`config.mk`:
```
export PLATFORM = ihp-sg13g2
export DESIGN_NAME = mem_arbiter
export DESIGN_NICKNAME = d
export VERILOG_FILES = /design/src/rtl/mem_arb_pkg.sv /design/src/rtl/mem_arb_picker.sv /design/src/rtl/mem_arbiter.sv
export SDC_FILE = /design/constraint.sdc
export NUM_CORES = 1
export LEC_CHECK = 0
export ABC_AREA = 1
export BUFFER_PORTS_ARGS = -buffer_cell sg13g2_buf_1
export CAP_MARGIN = 0
export CORE_MARGIN = 20
export CORE_UTILIZATION = 50
export CTS_BUF_LIST = sg13g2_buf_16
export CTS_CLUSTER_SIZE = 7
export DETAILED_ROUTE_END_ITERATION = 16
export GPL_TIMING_DRIVEN = 1
export PLACE_DENSITY = 0.84
export SETUP_SLACK_MARGIN = 0.2
export SKIP_CTS_REPAIR_TIMING = 1
export SLEW_MARGIN = 25
export SYNTH_ARGS = -nofsm -noshare
export SYNTH_HDL_FRONTEND = slang
export SYNTH_SLANG_ARGS = --single-unit
```
`constraint.sdc`:
```
create_clock -name clk -period 2.7 [get_ports clk]
set_clock_uncertainty 0.2 [all_clocks]
set_input_delay 0.54 -clock clk [delete_from_list [all_inputs] [get_ports clk]]
set_output_delay 0.54 -clock clk [all_outputs]
set_load 0.02 [all_outputs]
```
`src/rtl/mem_arb_pkg.sv`:
```
// ---------------------------------------------------------------------------
// mem_arb_pkg
// Shared definitions for the memory arbiter:
//   - arb_state_t    : arbiter transaction state (IDLE, ISSUE, WAIT, DELIVER)
//   - MEM_CMD_READ / MEM_CMD_WRITE : command encoding shared with the memory
//   - onehot_to_index: port index of a one-hot grant vector (up to MAX_PORTS)
// ---------------------------------------------------------------------------
package mem_arb_pkg;

    localparam int MAX_PORTS = 8;

    localparam logic MEM_CMD_READ  = 1'b0;
    localparam logic MEM_CMD_WRITE = 1'b1;

    typedef enum logic [1:0] {
        IDLE    = 2'd0,
        ISSUE   = 2'd1,
        WAIT    = 2'd2,
        DELIVER = 2'd3
    } arb_state_t;

    // Index of the set bit; the vector is expected to be one-hot or zero.
    function automatic logic [2:0] onehot_to_index(input logic [MAX_PORTS-1:0] onehot);
        logic [2:0] idx;
        idx = '0;
        for (int i = 0; i < MAX_PORTS; i++) begin
            if (onehot[i]) begin
                idx = 3'(i);
            end
        end
        return idx;
    endfunction

endpackage

```
`src/rtl/mem_arb_picker.sv`:
```
// ---------------------------------------------------------------------------
// mem_arb_picker
// Combinational winner selection among the valid requesters.
//   MEM_ARB_ROUND_ROBIN_EN defined   : first valid port at or after rr_ptr
//                                      (wrapping) wins.
//   MEM_ARB_ROUND_ROBIN_EN undefined : lowest valid index wins; rr_ptr ignored.
// Ports:
//   req_valid [NUM_PORTS-1:0] in  per-port request valid
//   rr_ptr    [PTR_W-1:0]     in  round-robin search start
//   grant     [NUM_PORTS-1:0] out one-hot winner (zero when nothing is valid)
// ---------------------------------------------------------------------------
module mem_arb_picker
    import mem_arb_pkg::*;
#(
    parameter int NUM_PORTS = 2,
    parameter int PTR_W     = 1
) (
    input  logic [NUM_PORTS-1:0] req_valid,
    input  logic [PTR_W-1:0]     rr_ptr,
    output logic [NUM_PORTS-1:0] grant
);

`ifdef MEM_ARB_ROUND_ROBIN_EN
    // Requests at or above the pointer get first pick; if none, the search
    // wraps to the lowest valid port overall.
    logic [NUM_PORTS-1:0] upper_valid;

    assign upper_valid = req_valid & ({NUM_PORTS{1'b1}} << rr_ptr);

    // x & -x isolates the lowest set bit.
    assign grant = (|upper_valid) ? (upper_valid & (-upper_valid))
                                  : (req_valid & (-req_valid));
`else
    logic unused_rr_ptr;

    assign unused_rr_ptr = ^rr_ptr;

    // x & -x isolates the lowest set bit.
    assign grant = req_valid & (-req_valid);
`endif

endmodule

```
`src/rtl/mem_arbiter.sv`:
```
// ---------------------------------------------------------------------------
// mem_arbiter
// Shares one single-ported memory between NUM_PORTS requesters with a single
// outstanding transaction: accept (IDLE) -> command handshake (ISSUE) ->
// await memory response (WAIT) -> return it to the owner (DELIVER).
// Arbitration policy selected by macro MEM_ARB_ROUND_ROBIN_EN (round-robin
// when defined, fixed lowest-index priority otherwise).
// Ports:
//   clk, reset (async, active-low)
//   req_valid/req_ready/req_cmd [NUM_PORTS]    requester command handshake
//   req_addr  [NUM_PORTS*ADDRESS_WIDTH]        packed, port i at [i*AW +: AW]
//   req_wdata [NUM_PORTS*DATA_WIDTH]           packed write data
//   rsp_valid/rsp_ready [NUM_PORTS]            requester response handshake
//   rsp_data  [DATA_WIDTH]                     shared read data, 0 for writes
//   mem_address/mem_wdata/mem_cmd/mem_valid/mem_ready   memory command side
//   mem_res_valid/mem_rdata/mem_res_ready               memory response side
// ---------------------------------------------------------------------------
module mem_arbiter
    import mem_arb_pkg::*;
#(
    parameter int NUM_PORTS     = 2,
    parameter int ADDRESS_WIDTH = 32,
    parameter int DATA_WIDTH    = 32
) (
    input  logic                               clk,
    input  logic                               reset,
    input  logic [NUM_PORTS-1:0]               req_valid,
    output logic [NUM_PORTS-1:0]               req_ready,
    input  logic [NUM_PORTS-1:0]               req_cmd,
    input  logic [NUM_PORTS*ADDRESS_WIDTH-1:0] req_addr,
    input  logic [NUM_PORTS*DATA_WIDTH-1:0]    req_wdata,
    output logic [NUM_PORTS-1:0]               rsp_valid,
    input  logic [NUM_PORTS-1:0]               rsp_ready,
    output logic [DATA_WIDTH-1:0]              rsp_data,
    output logic [ADDRESS_WIDTH-1:0]           mem_address,
    output logic [DATA_WIDTH-1:0]              mem_wdata,
    output logic                               mem_cmd,
    output logic                               mem_valid,
    input  logic                               mem_ready,
    input  logic                               mem_res_valid,
    input  logic [DATA_WIDTH-1:0]              mem_rdata,
    output logic                               mem_res_ready
);

    localparam int PTR_W = (NUM_PORTS > 1) ? $clog2(NUM_PORTS) : 1;

    arb_state_t               state, state_n;
    logic [PTR_W-1:0]         owner;
    logic [PTR_W-1:0]         rr_ptr;
    logic [ADDRESS_WIDTH-1:0] lat_addr;
    logic [DATA_WIDTH-1:0]    lat_wdata;
    logic                     lat_cmd;
    logic [DATA_WIDTH-1:0]    rsp_data_q;

    logic [NUM_PORTS-1:0]     grant;
    logic [PTR_W-1:0]         grant_idx;
    logic [NUM_PORTS-1:0]     owner_onehot;
    logic                     rsp_fire;
    logic [ADDRESS_WIDTH-1:0] sel_addr;
    logic [DATA_WIDTH-1:0]    sel_wdata;
    logic                     sel_cmd;

    mem_arb_picker #(
        .NUM_PORTS (NUM_PORTS),
        .PTR_W     (PTR_W)
    ) u_picker (
        .req_valid (req_valid),
        .rr_ptr    (rr_ptr),
        .grant     (grant)
    );

    assign grant_idx    = PTR_W'(onehot_to_index(MAX_PORTS'(grant)));
    assign owner_onehot = {{(NUM_PORTS-1){1'b0}}, 1'b1} << owner;
    assign rsp_fire     = |(rsp_ready & owner_onehot);

    // AND-OR mux of the winner's fields; grant is one-hot so at most one
    // iteration contributes.
    // NOTE: every always_comb output gets a default before any branch, so no
    // path leaves it unassigned and no latch is inferred.
    always_comb begin
        sel_addr  = '0;
        sel_wdata = '0;
        sel_cmd   = MEM_CMD_READ;
        for (int i = 0; i < NUM_PORTS; i++) begin
            if (grant[i]) begin
                sel_addr  = req_addr[i*ADDRESS_WIDTH +: ADDRESS_WIDTH];
                sel_wdata = req_wdata[i*DATA_WIDTH +: DATA_WIDTH];
                sel_cmd   = req_cmd[i];
            end
        end
    end

    // Next state and handshake outputs.
    always_comb begin
        state_n       = state;
        req_ready     = '0;
        mem_valid     = 1'b0;
        mem_res_ready = 1'b0;
        rsp_valid     = '0;
        case (state)
            IDLE: begin
                // Accepting here drains a stale response left by a reset.
                mem_res_ready = 1'b1;
                req_ready     = grant;
                if (|grant) begin
                    state_n = ISSUE;
                end
            end
            ISSUE: begin
                mem_valid = 1'b1;
                if (mem_ready) begin
                    state_n = WAIT;
                end
            end
            WAIT: begin
                mem_res_ready = 1'b1;
                if (mem_res_valid) begin
                    state_n = DELIVER;
                end
            end
            DELIVER: begin
                rsp_valid = owner_onehot;
                if (rsp_fire) begin
                    state_n = IDLE;
                end
            end
            default: state_n = IDLE;
        endcase
    end

    // NOTE: state registers use non-blocking assignments so every flop samples
    // the pre-edge values regardless of statement order.
    always_ff @(posedge clk or negedge reset) begin
        if (!reset) begin
            state      <= IDLE;
            owner      <= '0;
            rr_ptr     <= '0;
            lat_addr   <= '0;
            lat_wdata  <= '0;
            lat_cmd    <= MEM_CMD_READ;
            rsp_data_q <= '0;
        end else begin
            state <= state_n;
            case (state)
                IDLE: begin
                    if (|grant) begin
                        owner     <= grant_idx;
                        lat_addr  <= sel_addr;
                        lat_wdata <= sel_wdata;
                        lat_cmd   <= sel_cmd;
                    end
                end
                WAIT: begin
                    // mem_rdata is only looked at on the capture edge.
                    if (mem_res_valid) begin
                        rsp_data_q <= (lat_cmd == MEM_CMD_READ) ? mem_rdata : '0;
                    end
                end
                DELIVER: begin
                    if (rsp_fire) begin
                        rr_ptr <= (owner == PTR_W'(NUM_PORTS - 1)) ? '0
                                                                   : owner + PTR_W'(1);
                    end
                end
                default: ;
            endcase
        end
    end

    assign mem_address = lat_addr;
    assign mem_wdata   = lat_wdata;
    assign mem_cmd     = lat_cmd;
    assign rsp_data    = rsp_data_q;

    // Protocol checks; ignored by synthesis.
    a_no_res_in_issue: assert property (@(posedge clk) disable iff (!reset)
        !(state == ISSUE && mem_res_valid));
    a_rsp_onehot0: assert property (@(posedge clk) disable iff (!reset)
        $onehot0(rsp_valid));
    a_req_onehot0: assert property (@(posedge clk) disable iff (!reset)
        $onehot0(req_ready));

endmodule

```
Word-level counts from Yosys, hierarchy flattened
Cells that the tools add are included.

Bits in registers: 100. Bits in read-only memories: 0. Memories kept: 0. Bits in latches: 0. Output and inout port bits: 103. Bits of input ports: 170. RAM bits: 0.

Reduce and logical (&&, ||, !) cells: 7. Shift operators: 1. Mux-type cells: 17. Equal/unequal tests: 7. Multiply operators: 0. Add/subtract/negate cells: 1. Div/mod/pow operators: 0. Bitwise operators: 2. $lt $le $gt $ge: 0.

Operators by type and width (number): 32-bit 2-to-1 mux (5); 2-bit 2-to-1 mux (6); 2-bit != test (second input constant) (4); 2-bit case mux with 4 select lines (1); 2-bit OR reduction (3); 1-bit 2-to-1 mux (5); 2-bit bitwise AND (2); 2-bit == test (second input constant) (2); 2-bit AND reduction (2); 4-bit AND reduction (1); 2-bit by 1-bit == test with 1-bit output (second input constant) (1); 2-bit zero test (1); 2-bit negation (1); 1-bit by 1-bit left shift with 2-bit output (first input constant) (1).

Logic depth before layout (Yosys ltp)
Gate-level depths: netlist of run 1.

Depth in word-level cells: 5. Mapped depth: 8.

Modules after synthesis
Synthesis of run 1 repeated with hierarchy kept, for this count alone.

Cell total of the unflattened synthesis: 472. Area total of the unflattened synthesis: 8155.1 um2.

By module, submodules not included: mem_arbiter (cells an instance 469, times used 1, area an instance 8129.7 um2); mem_arb_picker (cells an instance 3, times used 1, area an instance 25.4 um2).

Least setup slack after synthesis of run 1
Ideal clock, no wire load.

Kind: input to output. Start: in req_valid[0]. End: out req_ready[1]. Data required time: 1960 ps. Data arrival time: 1071 ps. Path slack: 889 ps. Stages: 6. Buffers on the path: 3. Cells stage by stage: buf_2 > nor2b_2 > buf_2 > buf_2 > nand2_1 > inv_1.

Word-level cells in the longest chain between the ends: 3.

RTL lines: start, declared (RTL line mem_arbiter.sv:27) `input logic [NUM_PORTS-1:0] req_valid,`; 2-bit negation (RTL line mem_arb_picker.sv:39) `assign grant = req_valid & (-req_valid);`; 2-bit bitwise AND (RTL line mem_arb_picker.sv:39); 2-bit 2-to-1 mux (RTL line mem_arbiter.sv:100) `case (state)`; end, declared (RTL line mem_arbiter.sv:28) `output logic [NUM_PORTS-1:0] req_ready,`.

No other way between the ends.

Worst setup path after layout of run 1
Start: in req_valid[0]. End: reg lat_wdata[16] (netlist: mem_wdata[16]).

Word-level cells in the longest chain between the ends: 4. Elaborated cells on any way between the ends: 6. Those cells by class: 1 x add/sub; 2 x mux; 1 x bitwise; 2 x reduce/logical.

RTL lines: 2-bit negation (RTL line mem_arb_picker.sv:39); 2-bit bitwise AND (*) (RTL line mem_arb_picker.sv:39); 32-bit 2-to-1 mux / 2-bit OR reduction (equally long branches) (RTL line mem_arbiter.sv:85, mem_arbiter.sv:146); 32-bit 2-to-1 mux / 2-bit AND reduction (equally long branches); end signal, assigned (RTL line mem_arbiter.sv:149) `lat_wdata <= sel_wdata;`; end, declared (RTL line mem_arbiter.sv:51) `logic [DATA_WIDTH-1:0] lat_wdata;`.

Mark *: on every way between the ends. The rest lies on a longest branch, timed or not. A chain may end at the register's enable or synchronous reset.

==> impl_results.md, run 1 <==
* WP data required at around 2.6 ns
* Clock Path Buffers at 2
* Yosys top cell by area: dfrbpq_1
* Power Density at a little under 600 nW/µm²
* Core area at between 15000 and 20000 µm²
* Die area at 27900 µm²
* WL Metal2 at ~11 mm
* Worst path buffer plus inverter count at 5
* HP Class: flip-flop to flip-flop
* Chip height at between 150 and 200 µm
* Synthesized Nets at 634
* Largest net degree at the start of global routing at 17
* Clk slew on worst S/H paths at 0.02 ns
* Total CTS buffers at 17
* 1st-iter DRT viols at 209
* Combinational power share at 0.282
* CTS root buffer: buf_16
* Peak supply drop at around 13 mV
* Failing checks: max-fanout violations
* WL per Instance at between 20 and 30 µm
* FF+latch count, synth at 100
* Max Fanout on Critical Path at 8
* F_max at about 550 MHz
* Global placement routability congestion at between 0.6 and 0.7
* Min Clock Period, post-route at between 1.5 and 2 ns
* Clock latency on the worst-skew pair at around 0.21 ns
* Internal power at roughly 4500 µW
* Clock power frac at 0.213
* Seq pwr share at 0.505
* CP Class: input port to flip-flop
* Synthesized area per cell at approximately 17 µm²
* Metal4 WL at between 300 and 400 µm
* All-layer global routing usage at 0.108
* Pwr Total at between 6000 and 7000 µW
* Metal3 Wirelength at around 11 mm
* Synth-to-layout area growth at 37.2%
* Setup TNS at 0 ns
* Max-fanout violation count at 1
* Max-Cap Viols at 0
* Sequential area share after synthesis at 0.608
* Vias in the first global route at ~4700
* Final ANT Viol Nets at 0
* P_sw at approximately 1900 µW
* Diode count at 0
* Final period utilization at 0.677
* Total number of vias at 4534
* PortBufs at 272
* Crit path cell chain: buf_1 > buf_1 > nor2_1 > nor2_2 > buf_1 > buf_1 > buf_1 > nor2_1 > a21oi_1
* Top Family by Delay on Critical Path: buffers and inverters
* Worst hold slack at between 0.09 and 0.1 ns
* CTS Sinks at 100
* Setup crit end kind: flip-flop
* Max-slew violation count at 0
* First-pass GRT wire length at about 34 mm
* Worst setup SP type: input port
* Core Rows at 32
* Starting density of the core at 0.526
* Switching part of the total power at 0.297
* Mapped Area at between 8000 and 9000 µm²
* Dpl ws at slightly below 0.7 ns
* First-pass DRT Iterations at 4
* Fin nets at 961
* Leakage at roughly 0.34 µW
* Worst-Margin Slew at between 0.2 and 0.3 ns
* Max stage delay on crit path at 0.19 ns
* # IOs at ~270
* Unique masters post-synth at 17
* CTS tree: built
* Unrepaired setup endpoints after global routing: false
* DR vias/cell at between 5 and 6
* Synth top area share at 0.608
* Die Width at between 150 and 200 µm
* Outcome: finished, violations left
* Cell mode on critical path: buf_1
* # Taps at 0
* Post-Synthesis Cells at ~460
* GRT overflow at 0
* Final core utilization at 0.721
* Final setup vio count at 0
* Fin worst setup slack at between 0.8 and 0.9 ns
* Crit path max-delay cell type: buf_1
* Dpl hpwl at approximately 19 mm
* Ratio of cells with drive above 1 in the final layout at 0.0262
* Antenna violations before repair at 0
* Number of H-tree levels at 4
* Worst path arrival time at 1.70 ns
* Synth Warn # at 1
* Top post-synthesis cells by area: dfrbpq_1, a22oi_1, a21oi_1
* Final hold violations at 0
* Drt drc at 0
* Routed WL at 22.9 mm
* Slew margin rel. at 0.899
[worst min-delay path: cells and delay by family (launching register included)]
| family | cells | cell delay, ns |
|---|---|---|
| buffers and inverters | 1 | 0.03 |
| DFF | 1 | 0.17 |
| AOI/OAI and AO/OA | 1 | 0.06 |
[registers in the layout, summed over array words and instances (netlist names)]
name / cells
mem_cmd: 1
mem_wdata: 32
owner: 1
state: 2
mem_address: 32
rsp_data: 32
[per-stage QoR]
step                area [µm²]  cells
finish                   11100    801
global route             11100    801
CTS                      11100    801
detailed placement       10200    772
global placement         10200    772
floorplan                 8060    464
[final cells by class]
class | count | area [µm²]
clock buffers | 17 | 771
repair buffers | 347 | 2520
fillers | 696 | 4270
flip-flops and latches | 100 | 4900
inverters | 38 | 207
multi-input cells | 287 | 2590
clock inverters | 12 | 65.3
[layer usage]
layer	track usage	share of wire
Metal2	0.260	0.50
Metal3	0.180	0.48
Metal4	0.00112	0.017
Metal5	0	0
[Yosys cell counts]
cell and count:
nand2_1 10, nand3_1 34, nor3_1 2, buf_4 6, dfrbpq_1 100, nor2_1 70
and3_1 1, nor2b_2 1, buf_1 14, nand3b_1 1, nor2b_1 3, inv_1 38
buf_2 19, nor2_2 2, a21oi_1 65, a22oi_1 65, o21ai_1 33
[power by group through the flow]
stage	clock (µW)	combinational [µW]	sequential, µW
global placement	0	1740	3220
global route	1420	1980	3280
CTS	1370	1810	3230
floorplan	0	705	3570
detailed placement	0	1800	3230
finish	1360	1800	3230
[final timing paths]
check / from / end / slack [ns] / cells after the start
setup / recovery: req_valid[0] / mem_wdata[16] / 0.87 / 9
hold reg to reg: rsp_data[14] / rsp_data[14] / 0.1 / 2
hold / removal: rsp_data[14] / rsp_data[14] / 0.1 / 2
min in group asynchronous: reset / mem_wdata[8] / 0.41 / 1
max in group asynchronous: reset / mem_address[14] / 1.19 / 4
setup reg to reg: state[1] / mem_wdata[16] / 1.13 / 8
[layout by cell type, fill, tap and decap left out]
master and instances:
nor2b_1 3, nand2_1 10, buf_16 17, nand3_1 34, inv_1 50, nor2_2 2, a22oi_1 65, buf_2 1
o21ai_1 33, and3_1 1, nor2_1 70, dfrbpq_1 100, nand3b_1 1, buf_1 346, nor2b_2 1, nor3_1 2
a21oi_1 65
[logic make-up (layout without fill, tap and decap cells)]
kind of cell	count (synthesis)	count (layout)	share of synthesized area
buffers and inverters	77	414	0.0705
and+or+nand+nor	124	124	0.123
AOI/OAI and AO/OA	163	163	0.198
DFF	100	100	0.608
Power figures use the tool's default switching activity.
==> inputs of run 2 (changes only) <==
ABC_AREA = 0   (was 1)
CORE_UTILIZATION = 48   (was 50)
PLACE_DENSITY = 0.78   (was 0.84)
clock period = 1.75 ns   (was 2.7 ns; I/O delays follow)
==> run 2 against run 1 <==
Compared with the run above:
- the run still ends with max-fanout violations unresolved
- worst setup slack got worse by 0.56 ns
- via count grew 2.3%
- global-route usage fell by 1.0 points
- register-to-register slack worse by 0.74 ns
- worst hold slack got worse by 0.015 ns
- synthesized area rose by 16%
- core utilization is 7.4 points lower
- clock power grew 54%
- critical path type is now input port to output port
- critical endpoint is now req_ready[1]
==> impl_results.md, run 2 <==
* Drt drc at 0 (unchanged)
* Unique masters post-synth at 20 (+3)
* Post-Synthesis Cells at 521 (+12%)
* Synthesized Nets at 691 (+9.0%)
* Worst hold slack at 0.0808 ns (-0.0155 ns)
* Die area at 32200 µm² (+15%)
* Total CTS buffers at 17 (unchanged)
* Core area at 18900 µm² (+23%)
* Most frequent cells in the layout: buf_1, nand2_1, dfrbpq_1
* Max-Cap Viols at 0 (unchanged)
* Setup TNS at 0 ns (unchanged)
* Top post-synthesis cells by area: dfrbpq_1, mux2_1, nand2_1
* Mapped Area at 9320 µm² (+16%)
* Synth-to-layout area growth at 31.0%
* PortBufs at 272 (unchanged)
* Post-synthesis compound-gate area fraction at 0.0993 (-0.0986)
* Number of H-tree levels at 4 (unchanged)
* Combinational family with the most area after synthesis: simple AND/OR/NAND/NOR gates
* Max-fanout violation count at 1 (unchanged)
* FF+latch count, synth at 100 (unchanged)
* Placed Area at 11400 µm² (+11%)
* Fin worst setup slack at 0.312 ns (-0.559 ns)
* CTS root buffer: buf_16
* Synth top cells by count: nand2_1, dfrbpq_1, o21ai_1
* CTS Sinks at 100 (unchanged)
* Clk slew on worst S/H paths at 0.02 ns (about the same)
* Dpl hpwl at 20.3 mm (+4.6%)
* First-pass DRT Iterations at 4 (unchanged)
* Power Density at 809 nW/µm² (+40%)
* First-pass GRT wire length at 34.9 mm (+1.2%)
* Final setup vio count at 0 (unchanged)
* Die Width at 179 µm (+7.4%)
* Placed insts at 834 (+8.0%)
* WP data required at 1.20 ns (-1.38 ns)
* Reg2reg start: state[1]
* Yosys top cell by area: dfrbpq_1
* Diode count at 0 (unchanged)
* Worst setup SP type: input port
* DR vias/cell at 5.37 (-5.1%)
* Ratio of cells with drive above 1 in the final layout at 0.0475 (+0.0213)
* Vias in the first global route at 5004 (+5.8%)
* # IOs at 273 (unchanged)
* Routed WL at 23.7 mm (+3.3%)
* Max-slew violation count at 0 (unchanged)
* Most frequent cell after synthesis: nand2_1
* Total number of vias at 4638 (+2.3%)
* Simple-gate share of the synthesized area at 0.171 (+0.0471)
* 1st-iter DRT viols at 248 (+19%)
* Clock latency on the worst-skew pair at 0.21 ns (about the same)
* Outcome: finished, violations left
* Worst path arrival time at 0.89 ns (-0.81 ns)
* F_max at ~700 MHz
* Synthesized area per cell at 17.9 µm² (+3.0%)
* Failing checks: max-fanout violations
* Final ANT Viol Nets at 0 (unchanged)
* Antenna violations before repair at 0 (unchanged)
* Most common cell after layout, fill and taps aside: buf_1
* Ys flop type: dfrbpq_1
* Worst hold start: rsp_data[13]
* Final period utilization at 0.821
* Max Fanout on Critical Path at 7 (-1)
* Slew margin rel. at 0.909 (+0.00975)
* Unrepaired setup endpoints after global routing: false
* Sequential area share after synthesis at 0.526 (-0.0826)
* Largest net degree at the start of global routing at 17 (unchanged)
* CTS tree: built
* # Taps at 0 (unchanged)
* Dpl ws at 0.150 ns (-0.523 ns)
* GRT overflow at 0 (unchanged)
* Synth Warn # at 1 (unchanged)
* CP Class: input port to output port
* Worst-Margin Slew at 0.229 ns (-0.0245 ns)
* Post-Layout Cell Count at 863 (+7.7%)
* Core Rows at 36 (+13%)
* Peak supply drop at 11.3 mV (-11%)
* Setup crit end kind: output port
* Final hold violations at 0 (unchanged)
* Xor-xnor portion of the synthesized cell area at 0 (unchanged)
* Synth top area share at 0.526 (-0.0826)
* Final instance area at 12200 µm² (+10%)
* Multiplexer share of the synthesized area at 0.128 (+0.128)
* Clock Path Buffers at 2 (unchanged)
* HP Class: flip-flop to flip-flop
* Critical path origin: req_valid[1]
* Global placement routability congestion at 0.636 (-2.8%)
* Leakage at 0.505 µW (+49%)
* Starting density of the core at 0.494 (-0.0319)
* Min Clock Period, post-route at around 1.4 ns
* All-layer global routing usage at 0.0977 (-0.0104)
* Chip height at 179 µm (+7.4%)
* Fin nets at 1023 (+6.5%)
* WL per Instance at 27.4 µm (-4.1%)
-- run 2: changes by cell type after synthesis, moves of 7 or more --
cell      delta
nor2_1      -67
o21ai_1     +64
buf_16       +7
nand3_1     -34
nand2_1    +155
mux2_1      +66
nand2b_1    +33
a22oi_1     -65
inv_1       -34
a21oi_1     -63
-- run 2: worst paths after layout --
check                                       end  slack, ns  cells past startpoint
max in group asynchronous           rsp_data[3]       0.69                      4
worst min register to register     rsp_data[13]       0.08                      2
worst min-delay path               rsp_data[13]       0.08                      2
worst max-delay path               req_ready[1]       0.31                      4
worst max register to register  mem_address[30]       0.39                      5
min in group asynchronous          mem_wdata[4]       0.21                      1
-- run 2: layer usage --
metal	routed length [µm]	global-route usage
Metal5	42	0
Metal4	696	0.00328
Metal3	11000	0.160
Metal2	11900	0.236
-- run 2: kinds of logic (layout without fill, tap and decap cells) --
group,Yosys count,in the layout
buffers and inverters,47,389
multiplexers,66,66
AO/OA/AOI/OAI,101,101
flip-flops,100,100
AND/OR/NAND/NOR,207,207
-- run 2: layout make-up --
class	instances	area [µm²]
Inverter	4	21.8
Multi-Input combinational cell	374	3720
Fill cell	919	6670
Sequential cell	100	4900
Clock inverter	12	65.3
Clock buffer	17	771
Timing Repair Buffer	356	2730
-- run 2: critical path, cell delays in order --
cell and delay [ns]:
buf_1 0.16, inv_1 0.08, nor4_2 0.13, buf_2 0.16
-- run 2: where the power goes --
group / switching (µW) / internal, µW / total [µW]
Combinational: 1590 / 1240 / 2840
Clock: 671 / 1420 / 2090
Sequential: 376 / 4570 / 4950
-- run 2: metrics by stage --
step,utilization,power [µW]
final,0.647,9880
after global placement,0.602,7750
after floorplan,-,6870
after global routing,0.647,10300
after CTS,0.646,9950
after detailed placement,0.602,7840
==> inputs of run 3 (changes only) <==
ABC_AREA = 1   (was 0)
CORE_UTILIZATION = 42   (was 48)
PLACE_DENSITY = 0.75   (was 0.78)
clock period = 1.25 ns   (was 1.75 ns; I/O delays follow)
==> run 3 against run 2 <==
Compared with the run above:
- critical path depth unchanged
- clock-buffer cell count is the same
- final cell count decreased by 1.6%
- clock power is 43% higher
- sequential share of layout area decreased by 0.37 points
- the run still ends with max-fanout violations unresolved
- worst hold slack got worse by 0.065 ns
- worst setup slack lost 0.31 ns
- first-iteration DRC count rose by 33%
- total power rose by 50%
- largest power group unchanged
- global-route usage grew 0.23 points
- sequential power grew 41%
==> impl_results.md, run 3 (synthesis results as in run 1) <==
* Setup crit end kind: output port
* Most frequent cells in the layout: buf_1, dfrbpq_1, nor2_1
* # IOs at 273 (unchanged)
* Combinational power share at 0.325 (+0.038)
* All-layer global routing usage at 0.100 (+0.00227)
* Worst hold start: mem_rdata[12]
* Number of H-tree levels at 4 (unchanged)
* Worst path arrival time at 0.79 ns (-0.10 ns)
* CTS Sinks at 100 (unchanged)
* HP Class: input port to flip-flop
* Chip height at 179 µm (-0.47%)
* Dpl ws at -0.0870 ns (-0.237 ns)
* Depth of the worst register-to-register path at 8 (+3)
* Placed Area at 10700 µm² (-5.4%)
* Total number of vias at 4855 (+4.7%)
* Crit path cell chain: buf_8 > nand2_2 > nor2_2 > buf_8
* Pwr Total at 14800 µW (+50%)
* WHS Path Cells at 3 (+1)
* Switching part of the total power at 0.296 (+0.0286)
* Final instance area at 12300 µm² (+1.0%)
* Dpl hpwl at 20.2 mm (-0.26%)
* Min Clock Period, post-route at about 1.2 ns
* Die Width at 179 µm (-0.47%)
* Internal power at 10400 µW (+44%)
* Failing checks: max-fanout violations
* R2r setup slk at 0.05 ns (-0.34 ns)
* Metal3 Wirelength at 11.2 mm (+1.7%)
* Worst-Margin Slew at 0.172 ns (-0.0572 ns)
* Slew margin rel. at 0.931 (+0.0228)
* Core Rows at 35 (-2.8%)
* Fin nets at 1009 (-1.4%)
* Cell mode on critical path: buf_8
* DR vias/cell at 5.72 (+6.4%)
* Total CTS buffers at 17 (unchanged)
* Unrepaired setup endpoints after global routing: true
* Drt drc at 0 (unchanged)
* Worst path buffer plus inverter count at 2 (-1)
* Hold Path Sink: rsp_data[12]
* Worst setup SP type: flip-flop
* Die area at 31900 µm² (-0.93%)
* First-pass DRT Iterations at 4 (unchanged)
* WP data required at 0.80 ns (-0.40 ns)
* # Taps at 0 (unchanged)
* Fin worst setup slack at 0.00699 ns (-0.305 ns)
* CTS root buffer: buf_16
* Power Density at 1200 nW/µm² (+48%)
* Clock latency on the worst-skew pair at 0.21 ns (about the same)
* Outcome: finished, violations left
* Starting density of the core at 0.441 (-0.0532)
* CTS tree: built
* Final hold violations at 0 (unchanged)
* Reg-to-Reg End: mem_address[23]
* Largest net degree at the start of global routing at 17 (unchanged)
* Clock Path Buffers at 2 (unchanged)
* Clk slew on worst S/H paths at 0.03 ns (about the same)
* Max-slew violation count at 0 (unchanged)
* Most common cell after layout, fill and taps aside: buf_1
* Routed WL at 25.3 mm (+7.1%)
* Leakage at 0.478 µW (-5.4%)
* GRT overflow at 0 (unchanged)
* Seq pwr share at 0.473 (-0.028)
* Crit path max-delay cell type: dfrbpq_2
* Final setup vio count at 0 (unchanged)
* Antenna violations before repair at 0 (unchanged)
* CP Class: flip-flop to output port
* Global placement routability congestion at 0.628 (-1.2%)
* Max Fanout on Critical Path at 5 (-2)
* Max-Cap Viols at 0 (unchanged)
* Final period utilization at 0.994
* Clock power frac at 0.202 (-0.010)
* Max-fanout violation count at 1 (unchanged)
* Reg2reg start: state[0]
* First-pass GRT wire length at 35.7 mm (+2.5%)
* Core area at 18300 µm² (-3.1%)
* Peak supply drop at 8.34 mV (-26%)
* Metal4 WL at 589 µm (-15%)
* WL Metal2 at 13.5 mm (+14%)
* Final core utilization at 0.674 (+0.0275)
* Diode count at 0 (unchanged)
* WL per Instance at 29.8 µm (+8.8%)
* F_max at ~800 MHz
* Vias in the first global route at 4887 (-2.3%)
* Synth-to-layout area growth at 53.0%
* Top Family by Delay on Critical Path: flip-flops
* P_sw at 4370 µW (+66%)
* 1st-iter DRT viols at 330 (+33%)
* Final ANT Viol Nets at 0 (unchanged)
* PortBufs at 272 (unchanged)
* Max stage delay on crit path at 0.20 ns (+0.04 ns)
* Ratio of cells with drive above 1 in the final layout at 0.131 (+0.0832)
==> run 3: cell count changes in the layout (fill, tap and decap cells not counted), moves of 34 or more <==
cell     delta
a22oi_1    +65
a21oi_1    +63
nand2_1   -162
nor2_1     +64
nand3_1    +34
o21ai_1    -64
mux2_1     -66
==> run 3: how the worst max path moves through the flow <==
stage / from / endpoint / slack [ns] / depth (start not counted)
6_report: state[1] / rsp_valid[0] / 0.007 / 4
5_1_grt: state[0] / mem_address[1] / -0.03 / 7
4_1_cts: state[1] / rsp_valid[0] / -0.12 / 4
3_5_place_dp: req_valid[1] / mem_address[16] / -0.09 / 6
3_3_place_gp: req_valid[1] / mem_address[15] / -0.06 / 6
2_1_floorplan: req_valid[0] / req_ready[1] / 0.16 / 6
==> run 3: stage by stage <==
step | std cells | hold WS (ns) | setup TNS (ns)
CTS | 829 | -0.0156 | -0.301
detailed placement | 800 | 0.0878 | -1.58
finish | 849 | 0.0161 | 0
floorplan | 464 | 0.115 | 0
global placement | 800 | 0.0869 | -0.566
global route | 849 | 0.000804 | -0.0858
==> run 3: layout make-up <==
cell class | instances | area, µm²
inverter | 38 | 218
sequential | 100 | 4900
clock buffer | 17 | 771
clock inverter | 12 | 65.3
multi-input combinational | 287 | 2630
fill | 867 | 5960
timing repair buffer | 395 | 3740
==> run 3: power by group through the flow <==
stage	sequential [µW]	clock (µW)	combinational [µW]
final	6990	2980	4800
after global routing	7090	3140	5230
after CTS	6960	3020	4260
after detailed placement	6970	0	4250
after global placement	6930	0	4120
after floorplan	7720	0	1590
==> run 3: worst register-to-register path: cells and delay by family (launching register included) <==
kind | cells | stage delay, ns
buffers and inverters | 4 | 0.39
AND/OR/NAND/NOR | 3 | 0.21
flip-flops | 1 | 0.21
AO/OA/AOI/OAI | 1 | 0.06
==> run 3: routing by layer <==
layer,up-vias,GRT usage,part of all wire
Metal3,125,0.159,0.44
Metal2,2264,0.251,0.53
Metal4,0,0,0.023
Metal5,-,0,0
Metal1,2466,-,-
